**src/rtl/vga_sync_gen_pkg.sv**
```systemverilog
// Shared VGA timing defaults (640x480@72, 832x520 total) and sync-polarity helpers
// used by the sync generator and by the parallax scene logic.
package vga_sync_gen_pkg;

  localparam int unsigned DEF_H_ACTIVE = 640;
  localparam int unsigned DEF_H_FP     = 24;
  localparam int unsigned DEF_H_SYNC   = 40;
  localparam int unsigned DEF_H_BP     = 128;

  localparam int unsigned DEF_V_ACTIVE = 480;
  localparam int unsigned DEF_V_FP     = 9;
  localparam int unsigned DEF_V_SYNC   = 3;
  localparam int unsigned DEF_V_BP     = 28;

  localparam int unsigned DEF_CW  = 10;
  localparam int unsigned FRAME_W = 8;
  localparam int unsigned RGB_W   = 3;

  // SYNC_POL is the asserted level of hsync/vsync; the idle level is its inverse.
  localparam logic SYNC_ACTIVE_LOW  = 1'b0;
  localparam logic SYNC_ACTIVE_HIGH = 1'b1;

  // Registered output bundle; all three fields move together, one pixel behind x/y.
  typedef struct packed {
    logic             hsync;
    logic             vsync;
    logic [RGB_W-1:0] rgb;
  } vga_out_t;

  function automatic logic sync_level(input logic pol, input logic in_sync);
    return in_sync ? pol : ~pol;
  endfunction

endpackage

```
**src/rtl/vga_axis_counter.sv**
```systemverilog
// One timing axis: a wrapping position counter with active and sync-window decode.
// Used once per line (horizontal) and once per frame (vertical).
module vga_axis_counter #(
  parameter int unsigned ACTIVE = 640,
  parameter int unsigned FP     = 24,
  parameter int unsigned SYNC   = 40,
  parameter int unsigned BP     = 128,
  parameter int unsigned CW     = 10
) (
  input  logic          clk,
  input  logic          rst,
  input  logic          inc,
  output logic [CW-1:0] cnt,
  output logic          wrap,
  output logic          in_active,
  output logic          in_sync
);

  localparam int unsigned TOTAL = ACTIVE + FP + SYNC + BP;

  // Inclusive bounds keep every constant below TOTAL, so they fit CW even when TOTAL == 2**CW.
  localparam logic [CW-1:0] CNT_LAST    = CW'(TOTAL - 1);
  localparam logic [CW-1:0] ACTIVE_LAST = CW'(ACTIVE - 1);
  localparam logic [CW-1:0] SYNC_FIRST  = CW'(ACTIVE + FP);
  localparam logic [CW-1:0] SYNC_LAST   = CW'(ACTIVE + FP + SYNC - 1);

  logic [CW-1:0] cnt_q;
  logic [CW-1:0] cnt_d;
  logic          at_last;

  always_comb begin
    at_last = (cnt_q == CNT_LAST);
    cnt_d   = cnt_q;
    if (inc) begin
      cnt_d = at_last ? '0 : cnt_q + CW'(1);
    end
  end

  always_ff @(posedge clk or posedge rst) begin
    if (rst) begin
      cnt_q <= '0;
    end else begin
      cnt_q <= cnt_d;
    end
  end

  // wrap is qualified by inc so it can directly clock the next axis.
  assign cnt       = cnt_q;
  assign wrap      = inc && at_last;
  assign in_active = (cnt_q <= ACTIVE_LAST);
  assign in_sync   = (cnt_q >= SYNC_FIRST) && (cnt_q <= SYNC_LAST);

endmodule

```
**src/rtl/vga_sync_gen.sv**
```systemverilog
// VGA timing generator: x/y counters, frame counter, and a registered hsync/vsync/rgb
// stage that lags the coordinates by exactly one pixel.
module vga_sync_gen
  import vga_sync_gen_pkg::*;
#(
  parameter int unsigned H_ACTIVE = DEF_H_ACTIVE,
  parameter int unsigned H_FP     = DEF_H_FP,
  parameter int unsigned H_SYNC   = DEF_H_SYNC,
  parameter int unsigned H_BP     = DEF_H_BP,
  parameter int unsigned V_ACTIVE = DEF_V_ACTIVE,
  parameter int unsigned V_FP     = DEF_V_FP,
  parameter int unsigned V_SYNC   = DEF_V_SYNC,
  parameter int unsigned V_BP     = DEF_V_BP,
  parameter logic        SYNC_POL = SYNC_ACTIVE_LOW,
  parameter int unsigned CW       = DEF_CW
) (
  input  logic               wb_clk_i,
  input  logic               wb_rst_i,
  input  logic               pix_en,
  input  logic [RGB_W-1:0]   rgb_in,
  output logic [CW-1:0]      x,
  output logic [CW-1:0]      y,
  output logic               active,
  output logic               line_start,
  output logic               frame_start,
  output logic [FRAME_W-1:0] frame_cnt,
  output logic               hsync,
  output logic               vsync,
  output logic [RGB_W-1:0]   rgb
);

  localparam vga_out_t OUT_RESET = '{
    hsync: sync_level(SYNC_POL, 1'b0),
    vsync: sync_level(SYNC_POL, 1'b0),
    rgb:   '0
  };

  logic h_wrap;
  logic h_in_active;
  logic h_in_sync;
  logic v_wrap;
  logic v_in_active;
  logic v_in_sync;

  vga_axis_counter #(
    .ACTIVE (H_ACTIVE),
    .FP     (H_FP),
    .SYNC   (H_SYNC),
    .BP     (H_BP),
    .CW     (CW)
  ) u_h_cnt (
    .clk       (wb_clk_i),
    .rst       (wb_rst_i),
    .inc       (pix_en),
    .cnt       (x),
    .wrap      (h_wrap),
    .in_active (h_in_active),
    .in_sync   (h_in_sync)
  );

  // v_wrap therefore fires only on the last pixel of the last line: the frame boundary.
  vga_axis_counter #(
    .ACTIVE (V_ACTIVE),
    .FP     (V_FP),
    .SYNC   (V_SYNC),
    .BP     (V_BP),
    .CW     (CW)
  ) u_v_cnt (
    .clk       (wb_clk_i),
    .rst       (wb_rst_i),
    .inc       (pix_en & h_wrap),
    .cnt       (y),
    .wrap      (v_wrap),
    .in_active (v_in_active),
    .in_sync   (v_in_sync)
  );

  assign active      = h_in_active && v_in_active;
  assign line_start  = (x == '0);
  assign frame_start = (x == '0) && (y == '0);

  vga_out_t             out_q;
  vga_out_t             out_d;
  logic [FRAME_W-1:0]   frame_cnt_q;
  logic [FRAME_W-1:0]   frame_cnt_d;

  always_comb begin
    out_d       = out_q;
    frame_cnt_d = frame_cnt_q;
    if (pix_en) begin
      out_d.hsync = sync_level(SYNC_POL, h_in_sync);
      out_d.vsync = sync_level(SYNC_POL, v_in_sync);
      out_d.rgb   = active ? rgb_in : '0;
    end
    if (v_wrap) begin
      frame_cnt_d = frame_cnt_q + FRAME_W'(1);
    end
  end

  always_ff @(posedge wb_clk_i or posedge wb_rst_i) begin
    if (wb_rst_i) begin
      out_q       <= OUT_RESET;
      frame_cnt_q <= '0;
    end else begin
      out_q       <= out_d;
      frame_cnt_q <= frame_cnt_d;
    end
  end

  assign hsync     = out_q.hsync;
  assign vsync     = out_q.vsync;
  assign rgb       = out_q.rgb;
  assign frame_cnt = frame_cnt_q;

endmodule
```
**config.mk**
```make
export PLATFORM = ihp-sg13g2
export DESIGN_NAME = vga_sync_gen
export DESIGN_NICKNAME = d
export VERILOG_FILES = /design/src/rtl/vga_sync_gen_pkg.sv /design/src/rtl/vga_axis_counter.sv /design/src/rtl/vga_sync_gen.sv
export SDC_FILE = /design/constraint.sdc
export NUM_CORES = 1
export LEC_CHECK = 0
export BUFFER_PORTS_ARGS = -buffer_cell sg13g2_buf_2
export CAP_MARGIN = 30
export CORE_UTILIZATION = 40
export DETAILED_ROUTE_END_ITERATION = 8
export MAX_ROUTING_LAYER = Metal4
export PLACE_DENSITY_LB_ADDON = 0.1
export SYNTH_ARGS = -nofsm -noshare
export SYNTH_HDL_FRONTEND = slang
export SYNTH_SLANG_ARGS = --single-unit
```
**constraint.sdc**
```tcl
create_clock -name wb_clk_i -period 2.2 [get_ports wb_clk_i]
set_clock_uncertainty 0.15 [all_clocks]
set_input_delay 0.55 -clock wb_clk_i [delete_from_list [all_inputs] [get_ports wb_clk_i]]
set_output_delay 0.55 -clock wb_clk_i [all_outputs]
set_load 0.05 [all_outputs]
```
**ihp-sg13g2_excerpts/config.mk**
```make
# Excerpt of ihp-sg13g2/config.mk
# The design's config.mk overrides what is set with ?=.
export DONT_USE_CELLS += \
sg13g2_lgcp_1 \
sg13g2_sighold \
sg13g2_slgcp_1 \
sg13g2_dfrbp_2
export IO_PLACER_V ?= Metal2
export IO_PLACER_H ?= Metal3
export MIN_ROUTING_LAYER    ?= Metal2
export MAX_ROUTING_LAYER    ?= Metal5
```
**ihp-sg13g2_excerpts/tech.lef**
```lef
# Excerpt of ihp-sg13g2/lef/sg13g2_tech.lef
LAYER Metal1
  TYPE ROUTING ;
  DIRECTION HORIZONTAL ;
  PITCH 0.42 ;
  WIDTH 0.16 ;
END Metal1
LAYER Metal2
  TYPE ROUTING ;
  DIRECTION VERTICAL ;
  PITCH 0.48 ;
  WIDTH 0.20 ;
END Metal2
LAYER Metal3
  TYPE ROUTING ;
  DIRECTION HORIZONTAL ;
  PITCH 0.42 ;
  WIDTH 0.20 ;
END Metal3
LAYER Metal4
  TYPE ROUTING ;
  DIRECTION VERTICAL ;
  PITCH 0.48 ;
  WIDTH 0.20 ;
END Metal4
LAYER Metal5
  TYPE ROUTING ;
  DIRECTION HORIZONTAL ;
  PITCH 0.42 ;
  WIDTH 0.20 ;
END Metal5
# Excerpt of ihp-sg13g2/lef/sg13g2_stdcell.lef
SITE CoreSite
  CLASS CORE ;
  SIZE 0.48 BY 3.78 ;
END CoreSite
```
**ihp-sg13g2_excerpts/setRC.tcl**
```tcl
# Excerpt of ihp-sg13g2/setRC.tcl
# kohm/um and pF/um, for estimates until the routed wires are extracted.
set_layer_rc -layer Metal2 -resistance 2.53519E-03 -capacitance 1.69121E-04
set_layer_rc -layer Metal3 -resistance 1.54329E-03 -capacitance 1.82832E-04
set_layer_rc -layer Metal4 -resistance 6.31424E-04 -capacitance 1.66454E-04
set_layer_rc -layer Metal5 -resistance 6.84051E-04 -capacitance 8.57431E-05
set_wire_rc -signal -resistance 2.07259E-03 -capacitance 1.73072E-04
set_wire_rc -clock -resistance 2.48603E-03 -capacitance 1.44812E-04
```
**ihp-sg13g2_excerpts/cells.lib**
```liberty
/* An excerpt, not the whole library; the values are those that the flow read. Cells: for some kinds
   of gate, the type with the most instances after synthesis of run 1. It also covers part of the
   worst setup path after layout of run 1. Delay tables are given for some arcs of that path, cut to
   the rows and columns near its slews and loads. Other cells, attributes and tables are omitted. */
/* ihp-sg13g2/lib/sg13g2_stdcell_typ_1p20V_25C.lib */
library (sg13g2_stdcell_typ_1p20V_25C) {
  delay_model : table_lookup;
  capacitive_load_unit (1,pf);
  leakage_power_unit : "1pW";
  time_unit : "1ns";
  voltage_unit : "1V";
  input_threshold_pct_fall : 50;
  input_threshold_pct_rise : 50;
  nom_temperature : 25;
  nom_voltage : 1.2;
  output_threshold_pct_fall : 50;
  output_threshold_pct_rise : 50;
  slew_lower_threshold_pct_fall : 20;
  slew_lower_threshold_pct_rise : 20;
  slew_upper_threshold_pct_fall : 80;
  slew_upper_threshold_pct_rise : 80;
  operating_conditions (sg13g2_stdcell_typ_1p20V_25C) {
    process : 1;
    temperature : 25;
    voltage : 1.2;
  }
  lu_table_template (TIMING_DELAY_7x7ds1) {
    variable_1 : input_net_transition;
    variable_2 : total_output_net_capacitance;
  }
  cell (sg13g2_and4_1) {
    area : 14.5152;
    pin (X) {
      direction : "output";
      function : "(A*B*C*D)";
      max_capacitance : 0.3;
      timing () {
        related_pin : "A";
        timing_sense : positive_unate;
        timing_type : combinational;
        cell_rise (TIMING_DELAY_7x7ds1) {
          index_1 ("0.174, 0.3294, 0.6408");
          index_2 ("0.001, 0.0234");
          values ( \
            "0.168425, 0.252895", \
            "0.205512, 0.291996", \
            "0.258575, 0.351427" \
          );
        }
      }
    }
    pin (A) {
      direction : "input";
      capacitance : 0.00236977;
    }
    pin (B) {
      direction : "input";
      capacitance : 0.00249579;
    }
    pin (C) {
      direction : "input";
      capacitance : 0.00249119;
    }
    pin (D) {
      direction : "input";
      capacitance : 0.00249915;
    }
  }
  cell (sg13g2_dfrbpq_1) {
    area : 48.9888;
    cell_leakage_power : 510.516;
    pin (Q) {
      direction : "output";
      function : "IQ";
      max_capacitance : 0.3;
      timing () {
        related_pin : "CLK";
        timing_sense : non_unate;
        timing_type : rising_edge;
        cell_fall (TIMING_DELAY_7x7ds1) {
          index_1 ("0.0186, 0.0966, 0.174");
          index_2 ("0.001, 0.0234, 0.039");
          values ( \
            "0.154285, 0.209118, 0.243731", \
            "0.191894, 0.246853, 0.281603", \
            "0.217177, 0.272107, 0.306819" \
          );
        }
      }
    }
    pin (CLK) {
      direction : "input";
      capacitance : 0.00276968;
    }
    pin (D) {
      direction : "input";
      capacitance : 0.00141962;
    }
    pin (RESET_B) {
      direction : "input";
      capacitance : 0.00508666;
    }
    ff (IQ,IQN) {
      clear : "RESET_B'";
      clocked_on : "CLK";
      next_state : "D";
    }
  }
  cell (sg13g2_nor2_1) {
    area : 7.2576;
    cell_leakage_power : 82.9235;
    pin (Y) {
      direction : "output";
      function : "!(A+B)";
      max_capacitance : 0.3;
    }
    pin (A) {
      direction : "input";
      capacitance : 0.00304068;
    }
    pin (B) {
      direction : "input";
      capacitance : 0.00291906;
    }
  }
  cell (sg13g2_nor3_1) {
    area : 9.072;
    pin (Y) {
      direction : "output";
      function : "!(A+B+C)";
      max_capacitance : 0.3;
      timing () {
        related_pin : "C";
        timing_sense : negative_unate;
        timing_type : combinational;
        cell_rise (TIMING_DELAY_7x7ds1) {
          index_1 ("0.0186, 0.0966, 0.174");
          index_2 ("0.001, 0.0234, 0.039");
          values ( \
            "0.05497, 0.255903, 0.392517", \
            "0.079928, 0.28532, 0.42247", \
            "0.0963977, 0.315647, 0.452484" \
          );
        }
      }
    }
    pin (A) {
      direction : "input";
      capacitance : 0.00301098;
    }
    pin (B) {
      direction : "input";
      capacitance : 0.00302226;
    }
    pin (C) {
      direction : "input";
      capacitance : 0.00289876;
    }
  }
  cell (sg13g2_or4_1) {
    area : 14.5152;
    pin (X) {
      direction : "output";
      function : "(A+B+C+D)";
      max_capacitance : 0.3;
      timing () {
        related_pin : "A";
        timing_sense : positive_unate;
        timing_type : combinational;
        cell_fall (TIMING_DELAY_7x7ds1) {
          index_1 ("0.0186, 0.0966, 0.174, 0.3294");
          index_2 ("0.001, 0.0234, 0.039");
          values ( \
            "0.186325, 0.273292, 0.314355", \
            "0.21251, 0.299456, 0.341238", \
            "0.231399, 0.318971, 0.360401", \
            "0.259576, 0.349301, 0.391453" \
          );
        }
      }
    }
    pin (A) {
      direction : "input";
      capacitance : 0.00258785;
    }
    pin (B) {
      direction : "input";
      capacitance : 0.00249715;
    }
    pin (C) {
      direction : "input";
      capacitance : 0.00246439;
    }
    pin (D) {
      direction : "input";
      capacitance : 0.00238229;
    }
  }
  cell (sg13g2_xnor2_1) {
    area : 14.5152;
    cell_leakage_power : 194.767;
    pin (Y) {
      direction : "output";
      function : "!(A^B)";
      max_capacitance : 0.3;
    }
    pin (A) {
      direction : "input";
      capacitance : 0.00562179;
    }
    pin (B) {
      direction : "input";
      capacitance : 0.00508831;
    }
  }
}
```
---- Yosys cells after proc, flatten, opt, wreduce, memory -nomap -nowiden ----
Cells that the tools add are included.
storage, ports and cells
  register bits after elaboration ......... 33
  bits in writable memories ............... 0
  latch bits .............................. 0
  logic and storage cells ................. 31
  output and inout bits ................... 36
  memories ................................ 0
  bits in read-only memories .............. 0
cells by class
  mux-type cells .......................... 5
  add/sub/neg operators ................... 3
  multiply operators ...................... 0
  reductions and logical operators ........ 8
  div/mod/pow operators ................... 0
  equal/unequal tests ..................... 2
  shift-type cells ........................ 0
  bitwise logic cells ..................... 1
  order comparisons ....................... 6
operator list
  kind                                                                                  number
  10-bit by 1-bit adder with 10-bit output, second input constant                       2
  10-bit equality test, second input constant                                           2
  10-bit <= comparator, second input constant                                           2
  10-bit by 9-bit <= comparator with 1-bit output, second input constant                2
  10-bit logical NOT                                                                    2
  10-bit two-way mux                                                                    2
  10-bit greater-or-equal comparator, second input constant                             1
  10-bit by 9-bit greater-or-equal comparator with 1-bit output, second input constant  1
  8-bit by 1-bit adder with 8-bit output, second input constant                         1
  1-bit logical AND                                                                     6
  3-bit two-way mux                                                                     1
  1-bit two-way mux                                                                     2
  1-bit AND                                                                             1

---- Depth between registers and ports, before layout ----
Gate-level depths: netlist of run 1.
  word-level depth ........................ 4
  gate-level depth with buffers ........... 7
  depth with buffers taken out ............ 5

---- By module ----
A second synthesis of run 1 with hierarchy kept.
unflattened totals
  cells, all modules ...................... 155
  area, all modules ....................... 2,919.3 µm²
modules (own cells, without submodules)
  module                       instances  cells each  area each (µm²)  seq. area each (µm²)
  vga_sync_gen                 1          55          1,066.9          636.9
  vga_axis_counter at u_v_cnt  1          51          938.0            489.9
  vga_axis_counter at u_h_cnt  1          49          914.4            489.9

---- Worst setup path before layout of run 1 ----
OpenSTA, ideal clock, no wires.
  kind .................................... register -> output
  from .................................... reg u_h_cnt.cnt_q[7] (netlist: u_h_cnt.cnt[7])
  to ...................................... out frame_start
  stages on the path, launching flop included .. 5
  slack ................................... 0.265 ns
  arrival ................................. 1.235 ns
  path buffers ............................ 1
  path through ............................ dfrbpq_1 -> buf_1 -> nor4_1 -> and3_1 -> and4_1
between the ends
  longest elaborated chain between the ends .. 2
RTL lines
  what                    RTL line                source
  start, declared         vga_axis_counter.sv:27  logic [CW-1:0] cnt_q;
  start signal, assigned  vga_axis_counter.sv:43  cnt_q <= cnt_d;
  10-bit logical NOT      n/a
  net line_start          vga_sync_gen.sv:24      output logic line_start,
  1-bit logical AND       vga_sync_gen.sv:80      assign frame_start = (x == '0) && (y == '0);
  end, declared           vga_sync_gen.sv:25      output logic frame_start,
The timed path passes the listed nets, and every way through them passes these cells.

---- Final worst setup path of run 1 ----
  from .................................... reg u_v_cnt.cnt_q[3] (netlist: u_v_cnt.cnt[3])
  to ...................................... out frame_start
between the ends
  longest elaborated chain between the ends .. 2
RTL lines
  what                    RTL line
  start, declared         vga_axis_counter.sv:27
  start signal, assigned  vga_axis_counter.sv:43
  10-bit logical NOT      vga_sync_gen.sv:80
  1-bit logical AND       vga_sync_gen.sv:80
No other way between the ends.

---- Use of the excerpt's cells after synthesis of run 1 ----
instances and area
  library cell      number  area (µm²)
  dfrbpq_1          33      1,616.6
  xnor2_1           21      304.8
  nor2_1            14      101.6
  and4_1            4       58.1
  nor3_1            3       27.2
  or4_1             1       14.5
  other types (17)  77      718.5
  all cells         153     2,841.4

---- Slew, load and delay along the final worst setup path of run 1 ----
Extracted parasitics: loads include the wires, and delays are computed at the effective capacitance, not at the whole load.
start of the path
  kind .................................... register -> output
  clock arrival at the launching flip-flop .. 0.2235 ns
arcs
  library cell  pins      edges         input wire delay (ns)  input slew (ns)  output load (pF)  arc delay (ns)  arrival at the output (ns)
  dfrbpq_1      CLK to Q  rise to fall  0.0000                 0.0398           0.0311            0.2362          0.4596
  or4_1         A to X    fall to fall  0.0003                 0.1008           0.0036            0.2235          0.6834
  nor3_1        C to Y    fall to rise  0.0000                 0.0433           0.0188            0.2237          0.9071
  and4_1        A to X    rise to rise  0.0003                 0.2635           0.0050            0.2051          1.1125
  buf_2         A to X    rise to rise  0.0001                 0.0510           0.0572            0.1560          1.2686
end of the path
  arrival ................................. 1.2698 ns
  data required time ...................... 1.5000 ns
  slack ................................... 0.2302 ns

==> results of run 1 <==
[metrics by stage]
step / utilization / total power [uW] / instance area (um2) / instances
after detailed placement: 0.487 / 1190 / 3250 / 201
after global placement: 0.487 / 1190 / 3250 / 201
after global routing: 0.513 / 1550 / 3420 / 217
final: 0.513 / 1490 / 3420 / 217
after CTS: 0.513 / 1500 / 3420 / 217
after floorplan: - / 1110 / 2840 / 153
[state kept, by name, summed over array words and instances (netlist names)]
name         flops
frame_cnt        8
hsync            1
rgb              3
u_h_cnt.cnt     10
u_v_cnt.cnt     10
vsync            1
[how the worst max path moves through the flow]
stage | startpoint | endpoint | slack (ns) | depth (start not counted)
after floorplan | u_h_cnt.cnt[7] | frame_start | 0.27 | 4
after global placement | pix_en | u_v_cnt.cnt[8] | 0.34 | 7
after detailed placement | pix_en | u_v_cnt.cnt[8] | 0.30 | 7
after CTS | u_v_cnt.cnt[3] | frame_start | 0.20 | 4
after global routing | u_v_cnt.cnt[3] | frame_start | 0.12 | 4
final | u_v_cnt.cnt[3] | frame_start | 0.23 | 4
[power by group]
group          internal, uW  switching, uW
registers               888           56.5
logic                  74.4            160
clock network           159            147
total                  1120            363
[metal layers]
| layer | GRT usage | routed length [um] | vias to the layer above |
|---|---|---|---|
| Metal1 | - | - | 668 |
| Metal2 | 0.143 | 2940 | 513 |
| Metal3 | 0.0849 | 2240 | 14 |
| Metal4 | 0 | 52 | 0 |
| Metal5 | - | 0 | - |
[layout by cell type (no fill, tap or decap), types with 6 or more instances in the layout]
master    instances
buf_4             9
inv_1            19
dfrbpq_1         33
nand2_1          11
nor2_1           14
xnor2_1          21
buf_1             9
o21ai_1          10
buf_2            42
nand4_1           6
nand3_1          12
[critical path, cell delays in order, from the launching register on]
cell and delay, ns:
dfrbpq_1 0.24, or4_1 0.22, nor3_1 0.22, and4_1 0.21, buf_2 0.16
[area by class of cell]
cell class | instances | area share
clock buffers | 9 | 0.0382
clock inverters | 7 | 0.0111
inverters | 12 | 0.0191
multi-input cells | 105 | 0.328
flip-flops and latches | 33 | 0.473
repair buffers | 51 | 0.131
[cell families (layout without fill, tap and decap cells)]
family | Yosys count | count (layout) | synth area share
flops | 33 | 33 | 0.569
xor+xnor | 25 | 25 | 0.128
compound gates | 13 | 13 | 0.0415
simple gates | 67 | 67 | 0.225
buf+inv | 15 | 79 | 0.0364
==> flow_metrics.env, run 1 <==
export IMPL_synth_cells=153
export IMPL_place_gp_congestion=0.588
export IMPL_regToRegEndpoint="u_v_cnt.cnt[8]"
export IMPL_status="finished, final reports clean"
export IMPL_synth_nets=159
export IMPL_period_needed_ns=1.97
export IMPL_grt_pass1_wl_um=8400
export IMPL_clkTransAtPathRegs_ns=0.04
export IMPL_tritoncts_num_buffers=9
export IMPL_worst_slew_pin_slew_ns=0.264
export IMPL_die_w_um=119
export IMPL_start_util=0.426
export IMPL_postCtsSetupRepairBufs=0
export IMPL_fin_nets=218
export IMPL_rr_worst_depth=6
export IMPL_syn_cell_area_um2=2840
export IMPL_cap_violations=0
export IMPL_synth_area_leaders="dfrbpq_1 (57%), xnor2_1 (11%), nand3_1 (3.8%), nor2_1 (3.6%), o21ai_1 (3.2%)"
export IMPL_yosysTopAreaCellShare=0.569
export IMPL_finalCritPeriodShare=0.895
export IMPL_ys_types=23
export IMPL_arrival_ns=1.27
export IMPL_crit_type="flip-flop to output pin"
export IMPL_grt_overflow_total=0
export IMPL_r2r_slack_ns=0.66
export IMPL_drt_pass1_iter_count=4
export IMPL_fillers=395
export IMPL_worst_path_max_fanout=6
export IMPL_yosys_most_used_dff="dfrbpq_1"
export IMPL_place_hpwl_um=4070
export IMPL_diodes=0
export IMPL_syn2layout_area_growth_pct=20.3
export IMPL_setup_tns_ns=0
export IMPL_peakVddDrop_v=0.00354
export IMPL_timing_rr_start="u_h_cnt.cnt[0]"
export IMPL_post_place_ws_ns=0.305
export IMPL_cp_start_kind="flip-flop"
export IMPL_tap_cells=0
export IMPL_drive_gt1_frac=0.244
export IMPL_final_setup_worst_slack_ns=0.230
export IMPL_clock_latency_ns=0.22
export IMPL_synthTopCellsByCount="dfrbpq_1 (33), xnor2_1 (21), nor2_1 (14)"
export IMPL_hold_slack_ns=0.129
export IMPL_die_area_um2=14200
export IMPL_ctsHoldBuffers=0
export IMPL_worst_ep_required_time_ns=1.50
export IMPL_grt_pass1_vias=1250
export IMPL_seq_area_um2=1620
export IMPL_drv_fanout=0
export IMPL_drt_iter0_drc=45
export IMPL_track_usage=0.0768
export IMPL_setup_viol=0
export IMPL_yosysWarnings=1
export IMPL_drt_wl_total_um=5230
export IMPL_maxSlewViolCount=0
export IMPL_avgViaCountPerCell=5.51
export IMPL_post_drt_wl_per_cell_um=24.1
export IMPL_rsz0062_at_grt="false"
export IMPL_yosysSeqAreaShare=0.569
export IMPL_cts_sinks=33
export IMPL_yosysMostFrequentCell="dfrbpq_1"
export IMPL_core_area_um2=6670
export IMPL_end_kind="output pin"
export IMPL_hold_path_end="frame_cnt[7]"
export IMPL_io_buffers=41
export IMPL_grt_max_degree=9
export IMPL_rows=21
export IMPL_h_tree_depth=3
export IMPL_drtAntennaViolNets=0
export IMPL_cts_tree="done"
export IMPL_worstHoldStart="frame_cnt[7]"
export IMPL_clk_path_buf_depth=2
export IMPL_avgSynthCellArea_um2=18.6
export IMPL_slew_headroom=0.895
export IMPL_post_cts_resized=0
export IMPL_powerDensity_nw_per_um2=434
export IMPL_leakage_uw=0.217
export IMPL_ios=42
export IMPL_vias=1195
export IMPL_antenna_found_initial=0
export IMPL_timing_final_hold_violations=0
export IMPL_drc_errors=0
export IMPL_whs_path_depth=1
export IMPL_die_h_um=119
export IMPL_hold_path_class="flip-flop to flip-flop"
export IMPL_ys_ff_latch=33
export IMPL_fmax_mhz=508
export IMPL_multi_input_area_um2=1120
export IMPL_cts_root_buf="buf_4"
export IMPL_synth_area_leader_cell="dfrbpq_1"
Note: power is estimated with default switching activity, not from simulation.
==> run 2, diff against run 1 <==
--- a/config.mk
+++ b/config.mk
@@ -7,7 +7,7 @@
 export LEC_CHECK = 0
 export BUFFER_PORTS_ARGS = -buffer_cell sg13g2_buf_2
 export CAP_MARGIN = 30
-export CORE_UTILIZATION = 40
+export CORE_UTILIZATION = 53
 export DETAILED_ROUTE_END_ITERATION = 8
 export MAX_ROUTING_LAYER = Metal4
 export PLACE_DENSITY_LB_ADDON = 0.1
==> run 2 against run 1 <==
  * Clock-buffer cell count stayed put
  * Die area is 18% lower
  * Via count is 2.0% higher
  * Clock power hardly changed
  * Total power is 0.10% higher
  * Register-to-register slack better by 0.04 ns
  * Core utilization is 14 points higher
  * Worst setup slack better by 0.038 ns
  * Maximum frequency is 2.0% higher
  * First-iteration DRC count is 47% higher
  * Critical endpoint unchanged
  * Highest routed layer unchanged
==> flow_metrics.env, run 2 (synthesis gave the netlist of run 1 again) <==
export IMPL_place_hpwl_um=3990
export IMPL_cap_violations=0
export IMPL_post_cts_resized=0
export IMPL_swShare=0.246
export IMPL_status="finished, final reports clean"
export IMPL_wl_metal2_um=2980
export IMPL_tritoncts_num_buffers=9
export IMPL_path_cells="or4_1 > nor3_1 > and4_1 > buf_2"
export IMPL_worst_slew_pin_slew_ns=0.241
export IMPL_wl_metal4_um=15
export IMPL_use_metal3=0.0899
export IMPL_max_stage_delay_ns=0.23
export IMPL_ios=42
export IMPL_rsz0062_at_grt="false"
export IMPL_timing_rr_start="u_h_cnt.cnt[3]"
export IMPL_p_seq_frac=0.634
export IMPL_final_cell_mix="buf_2 (41), dfrbpq_1 (33), xnor2_1 (21), inv_1 (19), nor2_1 (14)"
export IMPL_pwr_share_clk=0.207
export IMPL_cts_tree="done"
export IMPL_slew_headroom=0.904
export IMPL_drt_iter0_drc=66
export IMPL_fmax_mhz=518
export IMPL_placedCellCount=201
export IMPL_drc_errors=0
export IMPL_busiest_layer="Metal2"
export IMPL_vias=1219
export IMPL_cp_startpoint="u_v_cnt.cnt[3]"
export IMPL_tap_cells=0
export IMPL_h_tree_depth=3
export IMPL_metal2_usage=0.178
export IMPL_drt_wl_total_um=5060
export IMPL_setup_viol=0
export IMPL_ctsHoldBuffers=0
export IMPL_clk_path_buf_depth=2
export IMPL_die_h_um=108
export IMPL_final_setup_worst_slack_ns=0.268
export IMPL_drt_pass1_iter_count=4
export IMPL_fin_nets=218
export IMPL_core_area_um2=5240
export IMPL_grt_pass1_vias=1287
export IMPL_worst_ep_required_time_ns=1.50
export IMPL_post_place_ws_ns=0.332
export IMPL_stdcell_count=217
export IMPL_crit_type="flip-flop to output pin"
export IMPL_metal3WireLength_um=2070
export IMPL_whs_path_depth=1
export IMPL_worst_path_max_fanout=6
export IMPL_rows=19
export IMPL_antenna_found_initial=0
export IMPL_grt_use_metal4=0
export IMPL_drtAntennaViolNets=0
export IMPL_io_buffers=41
export IMPL_clkTransAtPathRegs_ns=0.04
export IMPL_peakVddDrop_v=0.00488
export IMPL_powerDensity_nw_per_um2=435
export IMPL_worstHoldStart="frame_cnt[1]"
export IMPL_hold_path_class="flip-flop to flip-flop"
export IMPL_finalCritPeriodShare=0.878
export IMPL_grt_max_degree=9
export IMPL_cts_sinks=33
export IMPL_die_area_um2=11700
export IMPL_track_usage=0.0895
export IMPL_cts_root_buf="buf_4"
export IMPL_grt_pass1_wl_um=8310
export IMPL_syn2layout_area_growth_pct=20.2
export IMPL_drv_fanout=0
export IMPL_post_drt_wl_per_cell_um=23.3
export IMPL_p_sw_uw=365
export IMPL_setup_tns_ns=0
export IMPL_die_w_um=108
export IMPL_postCtsSetupRepairBufs=0
export IMPL_rr_worst_depth=6
export IMPL_combPwrFrac=0.159
export IMPL_end_kind="output pin"
export IMPL_period_needed_ns=1.93
export IMPL_drive_gt1_frac=0.240
export IMPL_avgViaCountPerCell=5.62
export IMPL_diodes=0
export IMPL_internal_power_uw=1120
export IMPL_arrival_ns=1.23
export IMPL_timing_final_hold_violations=0
export IMPL_maxSlewViolCount=0
export IMPL_cpMaxStageDelayCell="dfrbpq_1"
export IMPL_start_util=0.542
export IMPL_final_core_util=0.652
export IMPL_leakage_uw=0.129
export IMPL_final_common_cell="buf_2"
export IMPL_place_gp_congestion=0.598
export IMPL_p_total_uw=1490
export IMPL_clock_latency_ns=0.22
export IMPL_cp_start_kind="flip-flop"
export IMPL_grt_overflow_total=0
==> run 2: cell types whose count changed in the layout (fill, tap and decap cells not counted) <==
cell   change
buf_1      +1
buf_2      -1
==> run 2: path summary, 6_finish.rpt <==
check	endpoint	slack, ns
max	frame_start	0.27
min in group asynchronous	rgb[2]	0.43
min	frame_cnt[1]	0.14
max reg2reg	u_v_cnt.cnt[8]	0.70
min reg2reg	frame_cnt[1]	0.14
max in group asynchronous	u_v_cnt.cnt[6]	0.97
==> run 2: power by group through the flow <==
stage / sequential (uW) / combinational [uW] / clock (uW)
after global placement: 949 / 234 / 0
after global routing: 949 / 256 / 344
after detailed placement: 950 / 239 / 0
after CTS: 941 / 240 / 315
after floorplan: 1040 / 61.1 / 0
final: 942 / 236 / 308
==> run 2: worst max-delay path, delay by kind of cell, from the launching register on <==
family | cells | cell delay, ns
buf+inv | 1 | 0.15
flops | 1 | 0.23
simple gates | 3 | 0.62
==> run 2: stage by stage <==
| step | hold slack [ns] | cell area (um2) |
|---|---|---|
| 2_1_floorplan | 0.116 | 2840 |
| 3_3_place_gp | 0.123 | 3250 |
| 3_5_place_dp | 0.128 | 3250 |
| 4_1_cts | 0.147 | 3420 |
| 5_1_grt | 0.160 | 3420 |
| 6_report | 0.143 | 3420 |
==> run 2: final cells by class <==
type                            count  area [um2]
Clock buffer                        9         131
Clock inverter                      7        38.1
Fill cell                         277        1820
Inverter                           12        65.3
Multi-Input combinational cell    105        1120
Sequential cell                    33        1620
Timing Repair Buffer               51         445
==> run 2: metal layers <==
layer	up-vias	share of wire
Metal1	667	-
Metal2	544	0.59
Metal3	8	0.41
Metal4	0	0.0030
Metal5	-	0
==> run 3, diff against run 2 <==
--- a/config.mk
+++ b/config.mk
@@ -7,7 +7,7 @@
 export LEC_CHECK = 0
 export BUFFER_PORTS_ARGS = -buffer_cell sg13g2_buf_2
 export CAP_MARGIN = 30
-export CORE_UTILIZATION = 53
+export CORE_UTILIZATION = 46
 export DETAILED_ROUTE_END_ITERATION = 8
 export MAX_ROUTING_LAYER = Metal4
 export PLACE_DENSITY_LB_ADDON = 0.1
==> run 3 against run 2 <==
  * Routed wire length rose by 1.7%
  * Maximum frequency fell by 1.4%
  * Flip-flop and latch count did not move
  * Clock-buffer cell count did not move
  * Cell area fell by 0.21%
  * Largest cell class unchanged
  * Worst setup slack got worse by 0.027 ns
  * Core utilization fell by 7.6 points
  * Global-route usage fell by 0.55 points
  * Via count barely moved
  * Critical path depth did not move
  * Sequential share of layout area rose by 0.10 points
  * Worst hold slack got worse by 0.0091 ns
==> flow_metrics.env, run 3 (synthesis gave the netlist of run 1 again) <==
export IMPL_status="finished, final reports clean"
export IMPL_fmax_mhz=511
export IMPL_worst_ep_required_time_ns=1.50
export IMPL_powerDensity_nw_per_um2=436
export IMPL_drv_fanout=0
export IMPL_drtAntennaViolNets=0
export IMPL_finalCritPeriodShare=0.890
export IMPL_grt_pass1_wl_um=8370
export IMPL_place_gp_congestion=0.594
export IMPL_internal_power_uw=1120
export IMPL_tap_cells=0
export IMPL_place_hpwl_um=3930
export IMPL_grt_pass1_vias=1264
export IMPL_core_area_um2=5910
export IMPL_rsz0062_at_grt="false"
export IMPL_cts_sinks=33
export IMPL_arrival_ns=1.26
export IMPL_clk_path_buf_depth=2
export IMPL_diodes=0
export IMPL_regToRegEndpoint="u_v_cnt.cnt[8]"
export IMPL_final_setup_worst_slack_ns=0.242
export IMPL_p_sw_uw=367
export IMPL_rows=20
export IMPL_cp_startpoint="u_v_cnt.cnt[3]"
export IMPL_rr_worst_depth=6
export IMPL_io_buffers=41
export IMPL_ios=42
export IMPL_timing_rr_start="u_h_cnt.cnt[0]"
export IMPL_cts_root_buf="buf_4"
export IMPL_cts_tree="done"
export IMPL_vias=1218
export IMPL_p_seq_frac=0.634
export IMPL_fin_nets=217
export IMPL_die_h_um=114
export IMPL_syn2layout_area_growth_pct=20.0
export IMPL_clock_latency_ns=0.22
export IMPL_metal3WireLength_um=2110
export IMPL_h_tree_depth=3
export IMPL_wl_metal2_um=2970
export IMPL_worst_slew_pin_slew_ns=0.261
export IMPL_slew_headroom=0.896
export IMPL_avgViaCountPerCell=5.64
export IMPL_post_drt_wl_per_cell_um=23.8
export IMPL_worstHoldStart="frame_cnt[7]"
export IMPL_start_util=0.480
export IMPL_ctsHoldBuffers=0
export IMPL_drt_iter0_drc=39
export IMPL_maxSlewViolCount=0
export IMPL_clkTransAtPathRegs_ns=0.04
export IMPL_final_common_cell="buf_2"
export IMPL_die_w_um=114
export IMPL_drc_errors=0
export IMPL_pwr_share_clk=0.210
export IMPL_r2r_slack_ns=0.67
export IMPL_post_cts_resized=0
export IMPL_drt_pass1_iter_count=4
export IMPL_setup_viol=0
export IMPL_hold_path_class="flip-flop to flip-flop"
export IMPL_cap_violations=0
export IMPL_drt_wl_total_um=5150
export IMPL_tritoncts_num_buffers=9
export IMPL_die_area_um2=12900
export IMPL_post_place_ws_ns=0.331
export IMPL_drive_gt1_frac=0.241
export IMPL_end_kind="output pin"
export IMPL_antenna_found_initial=0
export IMPL_cp_endpoint="frame_start"
export IMPL_wl_metal4_um=72
export IMPL_combPwrFrac=0.156
export IMPL_fillers=340
export IMPL_cp_start_kind="flip-flop"
export IMPL_swShare=0.247
export IMPL_peakVddDrop_v=0.00300
export IMPL_crit_type="flip-flop to output pin"
export IMPL_p_total_uw=1490
export IMPL_worst_path_max_fanout=6
export IMPL_setup_tns_ns=0
export IMPL_track_usage=0.0840
export IMPL_leakage_uw=0.170
export IMPL_timing_final_hold_violations=0
export IMPL_grt_max_degree=9
export IMPL_final_core_util=0.576
export IMPL_postCtsSetupRepairBufs=0
export IMPL_final_cell_mix="buf_2 (41), dfrbpq_1 (33), xnor2_1 (21), inv_1 (19), nor2_1 (14)"
export IMPL_grt_overflow_total=0
export IMPL_period_needed_ns=1.96
-- run 3: cell types whose count changed in the layout (fill, tap and decap cells not counted) --
cell | previous run | this run
buf_1 | 10 | 9
-- run 3: through the flow --
stage	hold WS, ns	area, um2	cells
after floorplan	0.116	2840	153
after global placement	0.120	3240	200
after detailed placement	0.122	3240	200
after CTS	0.136	3410	216
after global routing	0.150	3410	216
final	0.134	3410	216
-- run 3: worst min path at each step --
stage                               to  depth (start not counted)  slack [ns]
after floorplan                  hsync                          2        0.12
after CTS                 frame_cnt[7]                          1        0.14
after detailed placement  frame_cnt[7]                          1        0.12
after global routing      frame_cnt[7]                          1        0.15
final                     frame_cnt[7]                          1        0.13
after global placement    frame_cnt[7]                          1        0.12
-- run 3: layout make-up --
cell class | instances | area [um2] | share of cell area
Timing Repair Buffer | 50 | 437 | 0.128
Sequential cell | 33 | 1620 | 0.474
Multi-Input combinational cell | 105 | 1120 | 0.329
Clock buffer | 9 | 131 | 0.0383
Clock inverter | 7 | 38.1 | 0.0112
Inverter | 12 | 65.3 | 0.0192
-- run 3: critical path: stages, from the launching register on --
cell      delay (ns)
dfrbpq_1        0.23
or4_1           0.22
nor3_1          0.22
and4_1          0.21
buf_2           0.15
-- run 3: layer usage --
metal,global-route usage,vias up,share of wire
Metal3,0.0871,10,0.41
Metal1,-,663,-
Metal5,-,-,0
Metal2,0.164,545,0.58
Metal4,0,0,0.014
-- run 3: power groups by stage --
| stage | logic, uW | clock network [uW] | registers, uW |
|---|---|---|---|
| finish | 232 | 312 | 944 |
| global route | 247 | 350 | 953 |
| CTS | 236 | 319 | 943 |
| detailed placement | 235 | 0 | 953 |
| global placement | 233 | 0 | 950 |
| floorplan | 61.1 | 0 | 1040 |
